--- src/rtl/uart_tx_arbiter.sv ---
// Round-robin arbiter sharing one UART transmitter among NUM_REQ byte requesters,
// with a per-frame watchdog that aborts a frame whose done pulse never arrives.
//
//   state | meaning
//   IDLE  | no frame in flight; pick next requester round-robin
//   LOAD  | byte latched; raise tx_start for one cycle, clear timer
//   WAIT  | frame on the wire; wait for tx_done or watchdog expiry
module uart_tx_arbiter #(
  parameter  int NUM_REQ     = 4,
  parameter  int DATA_W      = 8,
  parameter  int TIMEOUT_CYC = 200000,
  localparam int GW          = $clog2(NUM_REQ)
) (
  input  logic                      clk,
  input  logic                      rst,
  input  logic [NUM_REQ-1:0]        req,
  input  logic [NUM_REQ*DATA_W-1:0] req_data,
  output logic [NUM_REQ-1:0]        ack,
  output logic [NUM_REQ-1:0]        err,
  output logic [DATA_W-1:0]         tx_data,
  output logic                      tx_start,
  input  logic                      tx_done,
  output logic                      busy,
  output logic [GW-1:0]             grant_id
);

  localparam int TW = $clog2(TIMEOUT_CYC);
  localparam logic [TW-1:0] TIMER_TERM = TW'(TIMEOUT_CYC - 1);

  typedef enum logic [1:0] {
    ST_IDLE = 2'd0,
    ST_LOAD = 2'd1,
    ST_WAIT = 2'd2
  } state_t;

  state_t              r_state;
  logic [GW-1:0]       r_rr_ptr;
  logic [GW-1:0]       r_grant_id;
  logic [DATA_W-1:0]   r_tx_data;
  logic                r_tx_start;
  logic [NUM_REQ-1:0]  r_ack;
  logic [NUM_REQ-1:0]  r_err;
  logic [TW-1:0]       r_timer;

  logic                w_found;
  logic [GW-1:0]       w_winner;
  logic [GW-1:0]       w_idx;
  logic [DATA_W-1:0]   w_win_data;
  logic [NUM_REQ-1:0]  w_grant_oh;

  // Scan starts just past the last completed requester so it ranks lowest.
  always_comb begin
    w_found  = 1'b0;
    w_winner = '0;
    w_idx    = '0;
    for (int i = 1; i <= NUM_REQ; i++) begin
      w_idx = GW'((int'(r_rr_ptr) + i) % NUM_REQ);
      if (!w_found && req[w_idx]) begin
        w_found  = 1'b1;
        w_winner = w_idx;
      end
    end
  end

  assign w_win_data = req_data[int'(w_winner)*DATA_W +: DATA_W];
  assign w_grant_oh = {{(NUM_REQ-1){1'b0}}, 1'b1} << r_grant_id;

  always_ff @(posedge clk or negedge rst) begin
    if (!rst) begin
      r_state    <= ST_IDLE;
      r_rr_ptr   <= GW'(NUM_REQ - 1);
      r_grant_id <= '0;
      r_tx_data  <= '0;
      r_tx_start <= 1'b0;
      r_ack      <= '0;
      r_err      <= '0;
      r_timer    <= '0;
    end else begin
      r_tx_start <= 1'b0;
      r_ack      <= '0;
      r_err      <= '0;
      case (r_state)
        ST_IDLE: begin
          if (w_found) begin
            r_tx_data  <= w_win_data;
            r_grant_id <= w_winner;
            r_state    <= ST_LOAD;
          end
        end
        ST_LOAD: begin
          r_tx_start <= 1'b1;
          r_timer    <= '0;
          r_state    <= ST_WAIT;
        end
        ST_WAIT: begin
          // A done arriving on the terminal cycle still counts as success.
          if (tx_done) begin
            r_ack    <= w_grant_oh;
            r_rr_ptr <= r_grant_id;
            r_state  <= ST_IDLE;
          end else if (r_timer == TIMER_TERM) begin
            r_err    <= w_grant_oh;
            r_rr_ptr <= r_grant_id;
            r_state  <= ST_IDLE;
          end else begin
            r_timer <= r_timer + TW'(1);
          end
        end
        default: r_state <= ST_IDLE;
      endcase
    end
  end

  assign ack      = r_ack;
  assign err      = r_err;
  assign tx_data  = r_tx_data;
  assign tx_start = r_tx_start;
  assign busy     = (r_state != ST_IDLE);
  assign grant_id = r_grant_id;

endmodule

--- config.mk ---
export PLATFORM = asap7
export DESIGN_NAME = uart_tx_arbiter
export DESIGN_NICKNAME = d
export VERILOG_FILES = /design/src/rtl/uart_tx_arbiter.sv
export SDC_FILE = /design/constraint.sdc
export NUM_CORES = 1
export LEC_CHECK = 0
export BUFFER_PORTS_ARGS = -buffer_cell BUFx2_ASAP7_75t_R
export CORE_MARGIN = 1.2
export CORE_UTILIZATION = 45
export CORNER = BC
export DETAILED_ROUTE_END_ITERATION = 8
export PLACE_DENSITY_LB_ADDON = 0.15
export SYNTH_ARGS = -nofsm -noshare
export SYNTH_HDL_FRONTEND = slang
export SYNTH_SLANG_ARGS = --single-unit
export TNS_END_PERCENT = 30
--- constraint.sdc ---
# times in ps, capacitances in fF
create_clock -name clk -period 255 [get_ports clk]
set_input_delay 51 -clock clk [delete_from_list [all_inputs] [get_ports clk]]
set_output_delay 51 -clock clk [all_outputs]
set_load 5 [all_outputs]
--- asap7_excerpts/config.mk ---
# Excerpt of asap7/config.mk
# A value set with ?= is a default, which the design's own settings replace.
export DONT_USE_CELLS          = *x1p*_ASAP7* *xp*_ASAP7*
export DONT_USE_CELLS          += SDF* ICG*
export IO_PLACER_H             ?= M4
export IO_PLACER_V             ?= M5
export PLACE_DENSITY ?= 0.60
export MIN_ROUTING_LAYER       ?= M2
export MIN_CLK_ROUTING_LAYER   ?= M4
export MAX_ROUTING_LAYER       ?= M7
--- asap7_excerpts/tech.lef ---
# Excerpt of asap7/lef/asap7_tech_1x_201209.lef
LAYER M2
  TYPE ROUTING ;
  DIRECTION HORIZONTAL ;
  WIDTH 0.018 ;
  PITCH 0.045 0.036 ;
END M2
LAYER M3
  TYPE ROUTING ;
  DIRECTION VERTICAL ;
  PITCH 0.036 ;
  WIDTH 0.018 ;
END M3
LAYER M4
  TYPE ROUTING ;
  DIRECTION HORIZONTAL ;
  PITCH 0.048 ;
  WIDTH 0.024 ;
END M4
LAYER M5
  TYPE ROUTING ;
  DIRECTION VERTICAL ;
  PITCH 0.048 ;
  WIDTH 0.024 ;
END M5
LAYER M6
  TYPE ROUTING ;
  DIRECTION HORIZONTAL ;
  PITCH 0.064 ;
  WIDTH 0.032 ;
END M6
LAYER M7
  TYPE ROUTING ;
  DIRECTION VERTICAL ;
  PITCH 0.064 ;
  WIDTH 0.032 ;
  TYPE ROUTING ;
  DIRECTION VERTICAL ;
END M7
# Excerpt of asap7/lef/asap7sc7p5t_28_R_1x_220121a.lef
SITE asap7sc7p5t
  CLASS CORE ;
  SIZE 0.054 BY 0.270 ;
END asap7sc7p5t
--- asap7_excerpts/setRC.tcl ---
# Excerpt of asap7/setRC.tcl
# kohm/um and fF/um, for estimates until the routed wires are extracted.
set_layer_rc -layer M2 -resistance 4.62311E-02 -capacitance 1.84542E-01
set_layer_rc -layer M3 -resistance 3.63251E-02 -capacitance 1.53955E-01
set_layer_rc -layer M4 -resistance 2.03083E-02 -capacitance 1.89434E-01
set_layer_rc -layer M5 -resistance 1.93005E-02 -capacitance 1.71593E-01
set_layer_rc -layer M6 -resistance 1.18619E-02 -capacitance 1.76146E-01
set_layer_rc -layer M7 -resistance 1.25311E-02 -capacitance 1.47030E-01
set_wire_rc -signal -resistance 3.23151E-02 -capacitance 1.73323E-01
set_wire_rc -clock -resistance 5.13971E-02 -capacitance 1.44549E-01
--- asap7_excerpts/cells.lib ---
/* Excerpt of the cell library that the flow read, with its values unchanged. Cells: for some kinds
   of gate, the type with the most total area after synthesis of the first run. It also covers part
   of the worst setup path after synthesis of the first run. Some of that path's arcs have their
   delay table, in full. All files have the units and conditions of the first. Everything else is
   left out. */
/* asap7/lib/NLDM/asap7sc7p5t_AO_RVT_FF_nldm_211120.lib.gz */
library (asap7sc7p5t_AO_RVT_FF_nldm_211120) {
  delay_model : table_lookup;
  capacitive_load_unit (1,ff);
  leakage_power_unit : "1pW";
  time_unit : "1ps";
  voltage_unit : "1V";
  nom_temperature : 0;
  nom_voltage : 0.77;
  operating_conditions (PVT_0P77V_0C) {
    process : 1;
    temperature : 0;
    voltage : 0.77;
  }
  lu_table_template (delay_template_7x7_x1) {
    variable_1 : input_net_transition;
    variable_2 : total_output_net_capacitance;
  }
  cell (AO21x1_ASAP7_75t_R) {
    area : 0.08748;
    leakage_power () {
      value : 82.0151;
    }
    pin (Y) {
      direction : output;
      function : "(A1 * A2) + (B)";
    }
    pin (A1) {
      direction : input;
      capacitance : 0.620008;
    }
    pin (A2) {
      direction : input;
      capacitance : 0.634173;
    }
    pin (B) {
      direction : input;
      capacitance : 0.634463;
    }
  }
  cell (AO31x2_ASAP7_75t_R) {
    area : 0.23328;
    pin (Y) {
      direction : output;
      function : "(A1 * A2 * A3) + (B)";
      timing () {
        related_pin : "A1";
        timing_sense : positive_unate;
        timing_type : combinational;
        cell_rise (delay_template_7x7_x1) {
          index_1 ("5, 10, 20, 40, 80, 160, 320");
          index_2 ("1.44, 2.88, 5.76, 11.52, 23.04, 46.08, 92.16");
          values ( \
            "15.3645, 17.9173, 22.3009, 30.2653, 45.6254, 76.0852, 136.887", \
            "16.7614, 19.3147, 23.635, 31.6015, 46.9685, 77.4318, 138.236", \
            "19.2428, 21.7983, 26.1826, 34.1535, 49.5223, 79.9904, 140.799", \
            "22.7915, 25.3844, 29.8431, 37.9518, 53.3946, 83.8712, 144.673", \
            "27.7916, 30.3608, 34.7524, 42.7751, 58.3404, 88.9727, 149.817", \
            "34.4304, 37.1698, 41.6337, 49.5823, 65.0064, 95.8216, 156.8", \
            "43.5723, 46.6831, 51.3657, 59.4291, 74.8202, 105.44, 166.638" \
          );
        }
      }
    }
    pin (A1) {
      direction : input;
      capacitance : 1.23661;
    }
    pin (A2) {
      direction : input;
      capacitance : 1.15767;
    }
    pin (A3) {
      direction : input;
      capacitance : 1.1476;
    }
    pin (B) {
      direction : input;
      capacitance : 0.995971;
    }
  }
}
/* asap7/lib/NLDM/asap7sc7p5t_INVBUF_RVT_FF_nldm_220122.lib.gz */
library (asap7sc7p5t_INVBUF_RVT_FF_nldm_211120) {
  lu_table_template (delay_template_7x7_x1) {
    variable_1 : input_net_transition;
    variable_2 : total_output_net_capacitance;
  }
  cell (BUFx6f_ASAP7_75t_R) {
    area : 0.1458;
    pin (Y) {
      direction : output;
      function : "A";
      timing () {
        related_pin : "A";
        timing_sense : positive_unate;
        timing_type : combinational;
        cell_fall (delay_template_7x7_x1) {
          index_1 ("5, 10, 20, 40, 80, 160, 320");
          index_2 ("2.88, 5.76, 11.52, 23.04, 46.08, 92.16, 184.32");
          values ( \
            "11.6621, 13.293, 16.0337, 20.8956, 30.1405, 48.369, 84.7359", \
            "13.3651, 14.9841, 17.745, 22.5971, 31.841, 50.0699, 86.4332", \
            "16.4406, 18.0847, 20.795, 25.6444, 34.9128, 53.1437, 89.5148", \
            "20.8547, 22.59, 25.426, 30.38, 39.6808, 57.9089, 94.2168", \
            "27.0463, 28.9333, 31.9833, 37.1106, 46.4456, 64.7215, 101.006", \
            "35.7222, 37.8226, 41.1084, 46.4533, 55.8543, 74.0139, 110.301", \
            "48.2373, 50.5824, 54.2681, 60.1279, 69.7688, 87.9994, 124.265" \
          );
        }
      }
    }
    pin (A) {
      direction : input;
      capacitance : 1.33316;
    }
  }
  cell (INVx1_ASAP7_75t_R) {
    area : 0.04374;
    leakage_power () {
      value : 32.6162;
    }
    pin (Y) {
      direction : output;
      function : "!A";
    }
    pin (A) {
      direction : input;
      capacitance : 0.683716;
    }
  }
}
/* asap7/lib/NLDM/asap7sc7p5t_OA_RVT_FF_nldm_211120.lib.gz */
library (asap7sc7p5t_OA_RVT_FF_nldm_211120) {
  cell (OA211x2_ASAP7_75t_R) {
    area : 0.11664;
    leakage_power () {
      value : 109.87;
    }
    pin (Y) {
      direction : output;
      function : "(A1 * B * C) + (A2 * B * C)";
    }
    pin (A1) {
      direction : input;
      capacitance : 0.541166;
    }
    pin (A2) {
      direction : input;
      capacitance : 0.570419;
    }
    pin (B) {
      direction : input;
      capacitance : 0.437017;
    }
    pin (C) {
      direction : input;
      capacitance : 0.447261;
    }
  }
}
/* asap7/lib/NLDM/asap7sc7p5t_SIMPLE_RVT_FF_nldm_211120.lib.gz */
library (asap7sc7p5t_SIMPLE_RVT_FF_nldm_250407) {
  cell (NOR2x1_ASAP7_75t_R) {
    area : 0.08748;
    cell_leakage_power : 45.8729;
    leakage_power () {
      value : 45.8729;
    }
    pin (Y) {
      direction : output;
      function : "(!A * !B)";
    }
    pin (A) {
      direction : input;
      capacitance : 1.08944;
    }
    pin (B) {
      direction : input;
      capacitance : 1.10419;
    }
  }
}
/* asap7/lib/NLDM/asap7sc7p5t_SEQ_RVT_FF_nldm_220123.lib */
library (asap7sc7p5t_SEQ_RVT_FF_nldm_220123) {
  cell (DFFASRHQNx1_ASAP7_75t_R) {
    area : 0.37908;
    leakage_power () {
      value : 190.671;
    }
    pin (QN) {
      direction : output;
      function : "IQN";
    }
    pin (CLK) {
      direction : input;
      capacitance : 0.503152;
    }
    pin (D) {
      direction : input;
      capacitance : 0.623429;
    }
    pin (RESETN) {
      direction : input;
      capacitance : 0.802909;
    }
    pin (SETN) {
      direction : input;
      capacitance : 1.16446;
    }
    ff (IQN,IQNN) {
      clear : "!SETN";
      clocked_on : "CLK";
      next_state : "!D";
      preset : "!RESETN";
    }
  }
}
* Use of the excerpt's cells after synthesis of the first run
Cells by type:
- DFFASRHQNx1 | count 41, area of all instances 15.542 µm²
- OA211x2 | count 25, area of all instances 2.916 µm²
- AO21x1 | count 26, area of all instances 2.274 µm²
- INVx1 | count 38, area of all instances 1.662 µm²
- NOR2x1 | count 16, area of all instances 1.400 µm²
- AO31x2 | count 2, area of all instances 0.467 µm²
- BUFx6f | count 2, area of all instances 0.292 µm²
- types not in the excerpt (26) | count 116, area of all instances 12.422 µm²
- all cells | count 266, area of all instances 36.975 µm²

* Worst setup path after synthesis of the first run, arc by arc
OpenSTA, ideal clock, no wires.
Start of the path: kind flip-flop to flip-flop, launch clock arrival 0.0 ps
Arc by arc:
- DFFASRHQNx1 | timing arc CLK->QN, edges rise->fall, slew at the input 0.0 ps, output load 1.33 fF, cell delay 38.3 ps
- BUFx6f | timing arc A->Y, edges fall->fall, slew at the input 18.3 ps, output load 5.90 fF, cell delay 17.6 ps
- OR4x1 | timing arc A->Y, edges fall->fall, slew at the input 8.7 ps, output load 0.69 fF, cell delay 22.4 ps
- BUFx3 | timing arc A->Y, edges fall->fall, slew at the input 10.1 ps, output load 6.40 fF, cell delay 18.7 ps
- NOR2x1 | timing arc B->Y, edges fall->rise, slew at the input 13.8 ps, output load 1.87 fF, cell delay 11.6 ps
- AO31x2 | timing arc A1->Y, edges rise->rise, slew at the input 18.1 ps, output load 3.07 fF, cell delay 21.6 ps
- BUFx6f | timing arc A->Y, edges rise->rise, slew at the input 14.5 ps, output load 10.82 fF, cell delay 18.2 ps
- OA31x2 | timing arc A1->Y, edges rise->rise, slew at the input 14.3 ps, output load 0.61 fF, cell delay 22.0 ps
- OA21x2 | timing arc A1->Y, edges rise->rise, slew at the input 7.4 ps, output load 0.62 fF, cell delay 15.0 ps
End of the path: arrival time 185.4 ps, required time 240.3 ps, slack 54.9 ps

==> results of run 1 <==
registers in the layout, indices dropped and copies added (netlist names):
signal	count
r_timer	18
tx_data	8
ack	4
err	4
grant_id	2
r_rr_ptr	2
r_state	2
tx_start	1
critical path: stages (launching register included):
cell and delay, ps:
DFFASRHQNx1 66, NOR3x1 13, AND5x1 36, AO31x2 45, OA31x2 36, OA21x2 16
kinds of logic (layout without fill, tap and decap cells):
logic type,count (synthesis),count (layout),synth area share (%)
AOI/OAI and AO/OA,84,84,26.9
xor gates and xnor gates,1,1,0.473
buffers and inverters,56,113,8.68
DFF,41,41,42.0
other,1,41,0.118
and+or+nand+nor,83,83,21.8
per-layer routing:
layer / wire length [microns] / vias to the layer above / global-route usage, %
M1: - / 1103 / -
M2: 311 / 1595 / 17.0
M3: 350 / 188 / 12.9
M4: 74 / 31 / 2.54
M5: 28 / 0 / 2.25
M6: 0 / 0 / 0
M7: 0 / - / 0
how the worst max path moves through the flow:
stage,start,to,slack (ps),cells after the start
2_1_floorplan,r_timer[0],r_timer[17],55,8
3_3_place_gp,r_timer[8],r_timer[17],36,5
3_5_place_dp,r_timer[0],r_timer[17],34,5
4_1_cts,r_timer[0],r_timer[17],29,5
5_1_grt,r_timer[0],r_timer[17],25,5
6_report,r_timer[8],r_timer[17],26,5
synth_stat cells, types with 3 or more instances:
cell type / n
DFFASRHQNx1: 41
OA211x2: 25
OR3x1: 11
AO21x1: 26
AND4x1: 10
AND2x2: 4
AND3x1: 8
OAI21x1: 12
BUFx2: 10
INVx1: 38
NAND2x1: 7
NOR3x1: 3
NOR2x1: 16
OR2x2: 8
OR4x1: 3
AO221x1: 9
OR5x1: 6
BUFx3: 6
per-stage QoR:
stage / worst slack (ps) / power, mW
final: 26.1 / 0.967
after CTS: 29.0 / 0.971
after detailed placement: 34.1 / 0.807
after floorplan: 54.9 / 0.723
after global routing: 24.6 / 1.00
after global placement: 36.0 / 0.805
layout make-up:
type,count,area [sq um]
inverters,38,1.66
fillers,451,35.3
clock inverters,1,0.0875
repair buffers,67,5.02
well taps,66,1.92
clock buffers,7,0.831
multi-input cells,168,18.2
tie cells,41,1.79
flip-flops and latches,41,15.5
power groups by stage:
stage	Sequential [mW]	Combinational [mW]	Clock, mW
global placement	0.315	0.490	0
global route	0.314	0.516	0.176
detailed placement	0.314	0.493	0
floorplan	0.299	0.424	0
CTS	0.309	0.493	0.169
finish	0.310	0.492	0.166
==> run metrics, run 1 <==
commonest non-fill, non-tap cell in the layout BUFx2; Gate power share 50.9%; kind of critical path flip-flop to flip-flop; # setup viols final 0; R2R Path End r_timer[17]; Final Hold Fails 0; commonest non-fill, non-tap cells in the layout 63 x BUFx2, 41 x DFFASRHQNx1, 41 x TIEHIx1, 38 x INVx1, 26 x AO21x1; net switching power 0.433 mW; # DRC 0; Die Span X 11.5 microns; chip height 11.5 microns; initial core utilization 46.0%; TritonRoute pass-1 iters 3; Syn Inst Count 266; hold slack 16.7 ps; via count 2917; Clock power frac 17.1%; part of the cycle the worst path needs 89.8%; r2r worst-path depth 5; Peak Freq 4.37 GHz; outcome complete, no violations; Starting DRT DRC Count 80; dominant synthesized flop cell DFFASRHQNx1; layout cell share with drive strength beyond 1 33.9%; Slew Limit Fails 0; sequential-to-total area share from yosys stat 42.0%; post-synth top area share 42.0%; WL final 765 microns; worst reg-to-reg setup slack 26 ps; Final Core Density 56.1%; reg-to-reg startpoint r_timer[8]; Worst-Skew Late Latency 40 ps; post-CTS setup buffers 0; largest net degree at the start of global routing 25; worst hold path type input pin to async pin; Switching Fraction 44.8%; unrepaired setup endpoints after global routing false; first-pass GRT wire length 1.24 mm; dpl cell area 44.1 sq um; Synth Cell Area 37.0 sq um; Die ar. 131 sq um; CTS clk-pin slew, worst paths 30 ps; ranking of synthesized cells by area DFFASRHQNx1 42%, OA211x2 7.9%, AO21x1 6.2%, INVx1 4.5%, NOR2x1 3.8%; area leader, netlist DFFASRHQNx1; GP Congestion 0.598; Post-Layout Cell Count 429; P_int 0.534 mW; PortBufs 58; critical path launch point type flip-flop; GRT Overall Usage 7.05%; DPL Wire Length 586 microns; Final min period 229 ps; CP arrival 257 ps; CTS sink cnt 41; clock root cell BUFx2; synth unique cells 33; core box area 80.4 sq um; Max Cap Violations 0; Pwr Density 21500 nW/um^2; Leak 20.6 nW; CTS tree done; row count 33; Syn. warnings 1; Worst Setup End Kind flip-flop; Num CTS Buffers 5; syn_area_per_cell 0.139 sq um; asr flop ratio synth 100%; number of global-route vias before repair 2698; antenna cells 0; Final ANT Viol Nets 0; slew margin rel. 74.1%; sequential share of power 32.0%; Via-to-Cell Ratio 6.80; CTS Hold Bufs 0; #FFs+latches synth 41; Peak supply drop 0.00479 V; remaining global-route overflow 0; Worst Tran Pin Value 83.0 ps; number of H-tree levels 2; CP max FO 22; Area growth syn-to-layout 21.8%; WP data required 283 ps; io pins 59; Finished Cell Area 45.0 sq um; CTS resizes 0; placed instance count 421; drt wl/cell 1.78 microns; Worst Skew 3.95 ps; Final nets 401; final setup TNS 0 ps; Max clock buf depth 2
Note: power is estimated with default switching activity, not from simulation.
==> inputs of run 2 (changes only) <==
BUFFER_PORTS_ARGS = not set   (was -buffer_cell BUFx2_ASAP7_75t_R)
DONT_BUFFER_PORTS = 1   (was not set)
==> run 2 against run 1 <==
Cell area is 9.7% lower. Combinational power is 11% lower. Cell count is 14% lower. Clock skew hardly changed. Register-to-register slack better by 7 ps. Sequential power hardly changed. Non-clock buffer count is 58 lower. Critical path depth stayed put. Clock power is 9.6% lower.
==> run metrics, run 2 (synthesized netlist as in run 1, its figures left out) <==
chip height 11.5 microns (unchanged); Max Cap Violations 0 (unchanged); hold path depth 1; initial core utilization 46.0% (unchanged); Worst Skew 3.94 ps (was 3.95 ps); Pwr Density 22000 nW/um^2 (was 21500 nW/um^2); slew margin rel. 56.4% (was 74.1%); Final Hold Fails 0 (unchanged); clock root cell BUFx2 (unchanged); R2R Path End r_timer[13] (was r_timer[17]); placed instance count 362 (was 421); TritonRoute pass-1 iters 3 (unchanged); via count 2644 (was 2917); Leak 17.8 nW (was 20.6 nW); Starting DRT DRC Count 76 (was 80); Final nets 343 (was 401); Finished Cell Area 40.7 sq um (was 45.0 sq um); kind of critical path flip-flop to flip-flop (unchanged); part of the cycle the worst path needs 87.0% (was 89.8%); worst reg-to-reg setup slack 33 ps (was 26 ps); antenna cells 0 (unchanged); remaining global-route overflow 0 (unchanged); largest net degree at the start of global routing 42 (was 25); unrepaired setup endpoints after global routing false (unchanged); post-CTS setup buffers 0 (unchanged); row count 33 (unchanged); reg-to-reg startpoint r_timer[0] (was r_timer[8]); Hold EP ack[1]; CP max FO 7 (was 22); number of fill cells 445 (was 451); Peak supply drop 0.00469 V (was 0.00479 V); Num CTS Buffers 5 (unchanged); final setup TNS 0 ps (unchanged); number of global-route vias before repair 2327 (was 2698); Peak Freq 4.51 GHz (was 4.37 GHz); CTS clk-pin slew, worst paths 31 ps (was 30 ps); number of flip-flops under the largest register name 18 (unchanged); GP Congestion 0.581 (was 0.598); outcome complete, no violations (unchanged); Max clock buf depth 2 (unchanged); first-pass GRT wire length 1.17 mm (was 1.24 mm); Die Span X 11.5 microns (unchanged); commonest non-fill, non-tap cells in the layout 41 x DFFASRHQNx1, 41 x TIEHIx1, 38 x INVx1, 26 x AO21x1, 25 x OA211x2 (was 63 x BUFx2, 41 x DFFASRHQNx1, 41 x TIEHIx1, 38 x INVx1, 26 x AO21x1); worst hold path type input pin to flip-flop (was input pin to async pin); # DRC 0 (unchanged); dpl cell area 39.8 sq um (was 44.1 sq um); Worst Setup End Kind flip-flop (unchanged); layout cell share with drive strength beyond 1 21.3% (was 33.9%); Worst Tran Pin Value 140 ps (was 83.0 ps); Via-to-Cell Ratio 7.13 (was 6.80); Die ar. 131 sq um (unchanged); DP Worst Slack 39.3 ps (was 34.1 ps); Final Core Density 50.6% (was 56.1%); WL final 727 microns (was 765 microns); Post-Layout Cell Count 371 (was 429); Final ANT Viol Nets 0 (unchanged); number of H-tree levels 2 (unchanged); largest reg by FF count r_timer (unchanged); CTS sink cnt 41 (unchanged); core box area 80.4 sq um (unchanged); WP data required 284 ps (was 283 ps); Worst-Skew Late Latency 41 ps (was 40 ps); DPL Wire Length 544 microns (was 586 microns); CTS resizes 0 (unchanged); Setup WS post-layout 33.1 ps (was 26.1 ps); io pins 59 (unchanged); r2r worst-path depth 5 (unchanged); CP arrival 251 ps (was 257 ps); Area growth syn-to-layout 10.0% (was 21.8%); PortBufs 0 (was 58); drt wl/cell 1.96 microns (was 1.78 microns); CTS tree done (unchanged); CTS Hold Bufs 1 (was 0); Slew Limit Fails 0 (unchanged); GRT Overall Usage 6.71% (was 7.05%); Final min period 222 ps (was 229 ps); # setup viols final 0 (unchanged); Hold Path Origin tx_done; critical path launch point type flip-flop (unchanged)
run 2: worst max path at each step:
stage,slack (ps),startpoint,to
final,33,r_timer[0],r_timer[13]
after global routing,27,r_timer[0],r_timer[8]
after CTS,35,r_timer[0],r_timer[13]
after detailed placement,39,r_timer[0],r_timer[13]
after global placement,40,r_timer[0],r_timer[13]
after floorplan,55,r_timer[0],r_timer[17]
run 2: final cells by class:
| cell class | count | area, sq um | area share (%) |
|---|---|---|---|
| Clock inverter | 2 | 0.204 | 0.502 |
| Clock buffer | 6 | 0.598 | 1.47 |
| Inverter | 38 | 1.66 | 4.09 |
| Tap cell | 66 | 1.92 | 4.73 |
| Tie cell | 41 | 1.79 | 4.41 |
| Sequential cell | 41 | 15.5 | 38.2 |
| Multi-Input combinational cell | 168 | 18.2 | 44.7 |
| Timing Repair Buffer | 9 | 0.773 | 1.90 |
run 2: critical path, cell delays in order, from the launching register on:
cell and delay, ps:
DFFASRHQNx1 64, OR5x1 54, OR3x2 37, OR3x1 26
XNOR2x1 17, OAI22x1 11
run 2: metrics by stage:
stage | total power [mW] | hold WS [ps]
2_1_floorplan | 0.723 | 25.2
3_3_place_gp | 0.745 | 35.1
3_5_place_dp | 0.747 | 35.2
5_1_grt | 0.933 | 1.62
6_report | 0.896 | 5.16
4_1_cts | 0.900 | 4.13
run 2: power breakdown:
part           total (mW)  internal, mW  switching (mW)
Sequential          0.309         0.249          0.0599
Clock               0.150        0.0606          0.0893
Combinational       0.436         0.160           0.276
run 2: layer usage:
| layer | vias to the layer above | GRT usage (%) | wire, microns |
|---|---|---|---|
| M1 | 987 | - | - |
| M2 | 1453 | 16.1 | 283 |
| M3 | 174 | 11.8 | 325 |
| M4 | 30 | 3.02 | 86 |
| M5 | 0 | 2.22 | 31 |
| M6 | 0 | 0 | 0 |
| M7 | - | 0 | 0 |
==> inputs of run 3 (changes only) <==
PLACE_DENSITY_LB_ADDON = not set   (was 0.15)
==> run 3 against run 2 <==
Worst setup slack got worse by 5.7 ps. Cell area fell by 0.68%. Critical endpoint is now r_timer[2]. Worst hold slack improved by 2.0 ps. Count of clock-buffer cells in the layout rose by 1.
==> run metrics, run 3 (synthesized netlist as in run 1, its figures left out) <==
drt wl/cell 1.96 microns (about the same); CP max stage delay 56 ps (was 64 ps); flip-flop and latch area 15.5 sq um (unchanged); row count 33 (unchanged); CTS tree done (unchanged); core box area 80.4 sq um (unchanged); initial core utilization 46.0% (unchanged); Worst-Skew Late Latency 40 ps (was 41 ps); Peak Freq 4.39 GHz (was 4.51 GHz); worst hold path type input pin to flip-flop (unchanged); number of global-route vias before repair 2366 (was 2327); Worst path slowest cell DFFASRHQNx1 (unchanged); Die ar. 131 sq um (unchanged); number of fill cells 436 (was 445); commonest non-fill, non-tap cells in the layout 41 x DFFASRHQNx1, 41 x TIEHIx1, 38 x INVx1, 26 x AO21x1, 25 x OA211x2 (unchanged); Max Cap Violations 0 (unchanged); remaining global-route overflow 0 (unchanged); hold slack 7.14 ps (was 5.16 ps); slew margin rel. 53.2% (was 56.4%); Slew Limit Fails 0 (unchanged); Final Hold Fails 0 (unchanged); layout cell share with drive strength beyond 1 20.8% (was 21.3%); Leak 17.4 nW (was 17.8 nW); WL final 722 microns (was 727 microns); CP max FO 15 (was 7); largest net degree at the start of global routing 42 (unchanged); first-pass GRT wire length 1.17 mm (about the same); GP Congestion 0.564 (was 0.581); CP arrival 264 ps (was 251 ps); Worst Tran Pin Value 150 ps (was 140 ps); Pwr Density 21500 nW/um^2 (was 22000 nW/um^2); unrepaired setup endpoints after global routing false (unchanged); Final nets 342 (was 343); DP Worst Slack 30.9 ps (was 39.3 ps); Starting DRT DRC Count 66 (was 76); Num CTS Buffers 5 (unchanged); via count 2593 (was 2644); # DRC 0 (unchanged); Area growth syn-to-layout 9.27% (was 10.0%); Worst Setup End Kind flip-flop (unchanged); number of H-tree levels 2 (unchanged); Power, Total 0.869 mW (was 0.896 mW); chip height 11.5 microns (unchanged); Peak supply drop 0.00493 V (was 0.00469 V); Worst Skew 4.21 ps (was 3.94 ps); CTS clk-pin slew, worst paths 25 ps (was 31 ps); # setup viols final 0 (unchanged); PortBufs 0 (unchanged); io pins 59 (unchanged); Die Span X 11.5 microns (unchanged); Final ANT Viol Nets 0 (unchanged); crit-path cells OR4x1, NOR2x1, AO31x2, BUFx3, OAI21x1, OA211x2 (was OR5x1, OR3x2, OR3x1, XNOR2x1, OAI22x1); part of the cycle the worst path needs 89.2% (was 87.0%); number of flip-flops under the largest register name 18 (unchanged); largest reg by FF count r_timer (unchanged); GRT Overall Usage 6.70% (was 6.71%); CTS sink cnt 41 (unchanged); outcome complete, no violations (unchanged); Setup WS post-layout 27.4 ps (was 33.1 ps); TritonRoute pass-1 iters 4 (was 3); CTS resizes 0 (unchanged); Max clock buf depth 2 (unchanged); Via-to-Cell Ratio 7.03 (was 7.13); clock root cell BUFx2 (unchanged); kind of critical path flip-flop to flip-flop (unchanged); Final min period 228 ps (was 222 ps); area of the multi-input gates 18.2 sq um (unchanged); DPL Wire Length 548 microns (was 544 microns); final setup TNS 0 ps (unchanged); antenna cells 0 (unchanged); WP data required 292 ps (was 284 ps); critical path launch point type flip-flop (unchanged)
-- run 3: changes by cell type in the layout (fill, tap and decap cells not counted), sizes merged --
cell | previous run | this run
INV | 40 | 38
-- run 3: worst paths after layout --
| path | slack [ps] | startpoint | cells past startpoint | to |
|---|---|---|---|---|
| worst max-delay path | 27 | r_timer[1] | 6 | r_timer[2] |
| worst min-delay path | 7 | tx_done | 1 | ack[3] |
| worst max register to register | 27 | r_timer[1] | 6 | r_timer[2] |
| worst min register to register | 47 | r_timer[15] | 1 | r_timer[15] |
| max in group asynchronous | 168 | rst | 1 | r_rr_ptr[1] |
| min in group asynchronous | 26 | rst | 1 | r_timer[14] |
-- run 3: repair_timing --
action / 4_1_cts / 5_1_grt
setup buffers: 0 / 0
hold buffers: 1 / 0
hold endpoints to repair: 41 / 0
-- run 3: power by group --
group / switching [mW] / internal, mW
sequential: 0.0549 / 0.249
combinational: 0.279 / 0.162
clock: 0.0746 / 0.0491
-- run 3: area by class of cell --
class | count | area share [%]
inverters | 38 | 4.11
clock buffers | 7 | 1.52
tie cells | 41 | 4.44
repair buffers | 8 | 1.70
multi-input cells | 168 | 45.0
well taps | 66 | 4.76
flip-flops and latches | 41 | 38.5
-- run 3: critical path, delay by kind of cell (launching register included) --
kind	cells	cell delay (ps)
AOI/OAI and AO/OA	3	73
and+or+nand+nor	2	66
DFF	1	56
buffers and inverters	1	26
-- run 3: layer usage --
layer / global-route usage, % / wire length [microns] / part of all wire [%]
M7: 0 / 0 / 0
M6: 0 / 0 / 0
M5: 2.29 / 30 / 4.2
M4: 3.20 / 75 / 10
M3: 12.3 / 335 / 46
M2: 15.2 / 280 / 39
-- run 3: stage by stage --
stage / utilization (%) / cells / area (sq um)
after floorplan: - / 306 / 38.7
after global placement: 49.4 / 361 / 39.7
after detailed placement: 49.4 / 361 / 39.7
after CTS: 50.3 / 369 / 40.4
final: 50.3 / 369 / 40.4
after global routing: 50.3 / 369 / 40.4
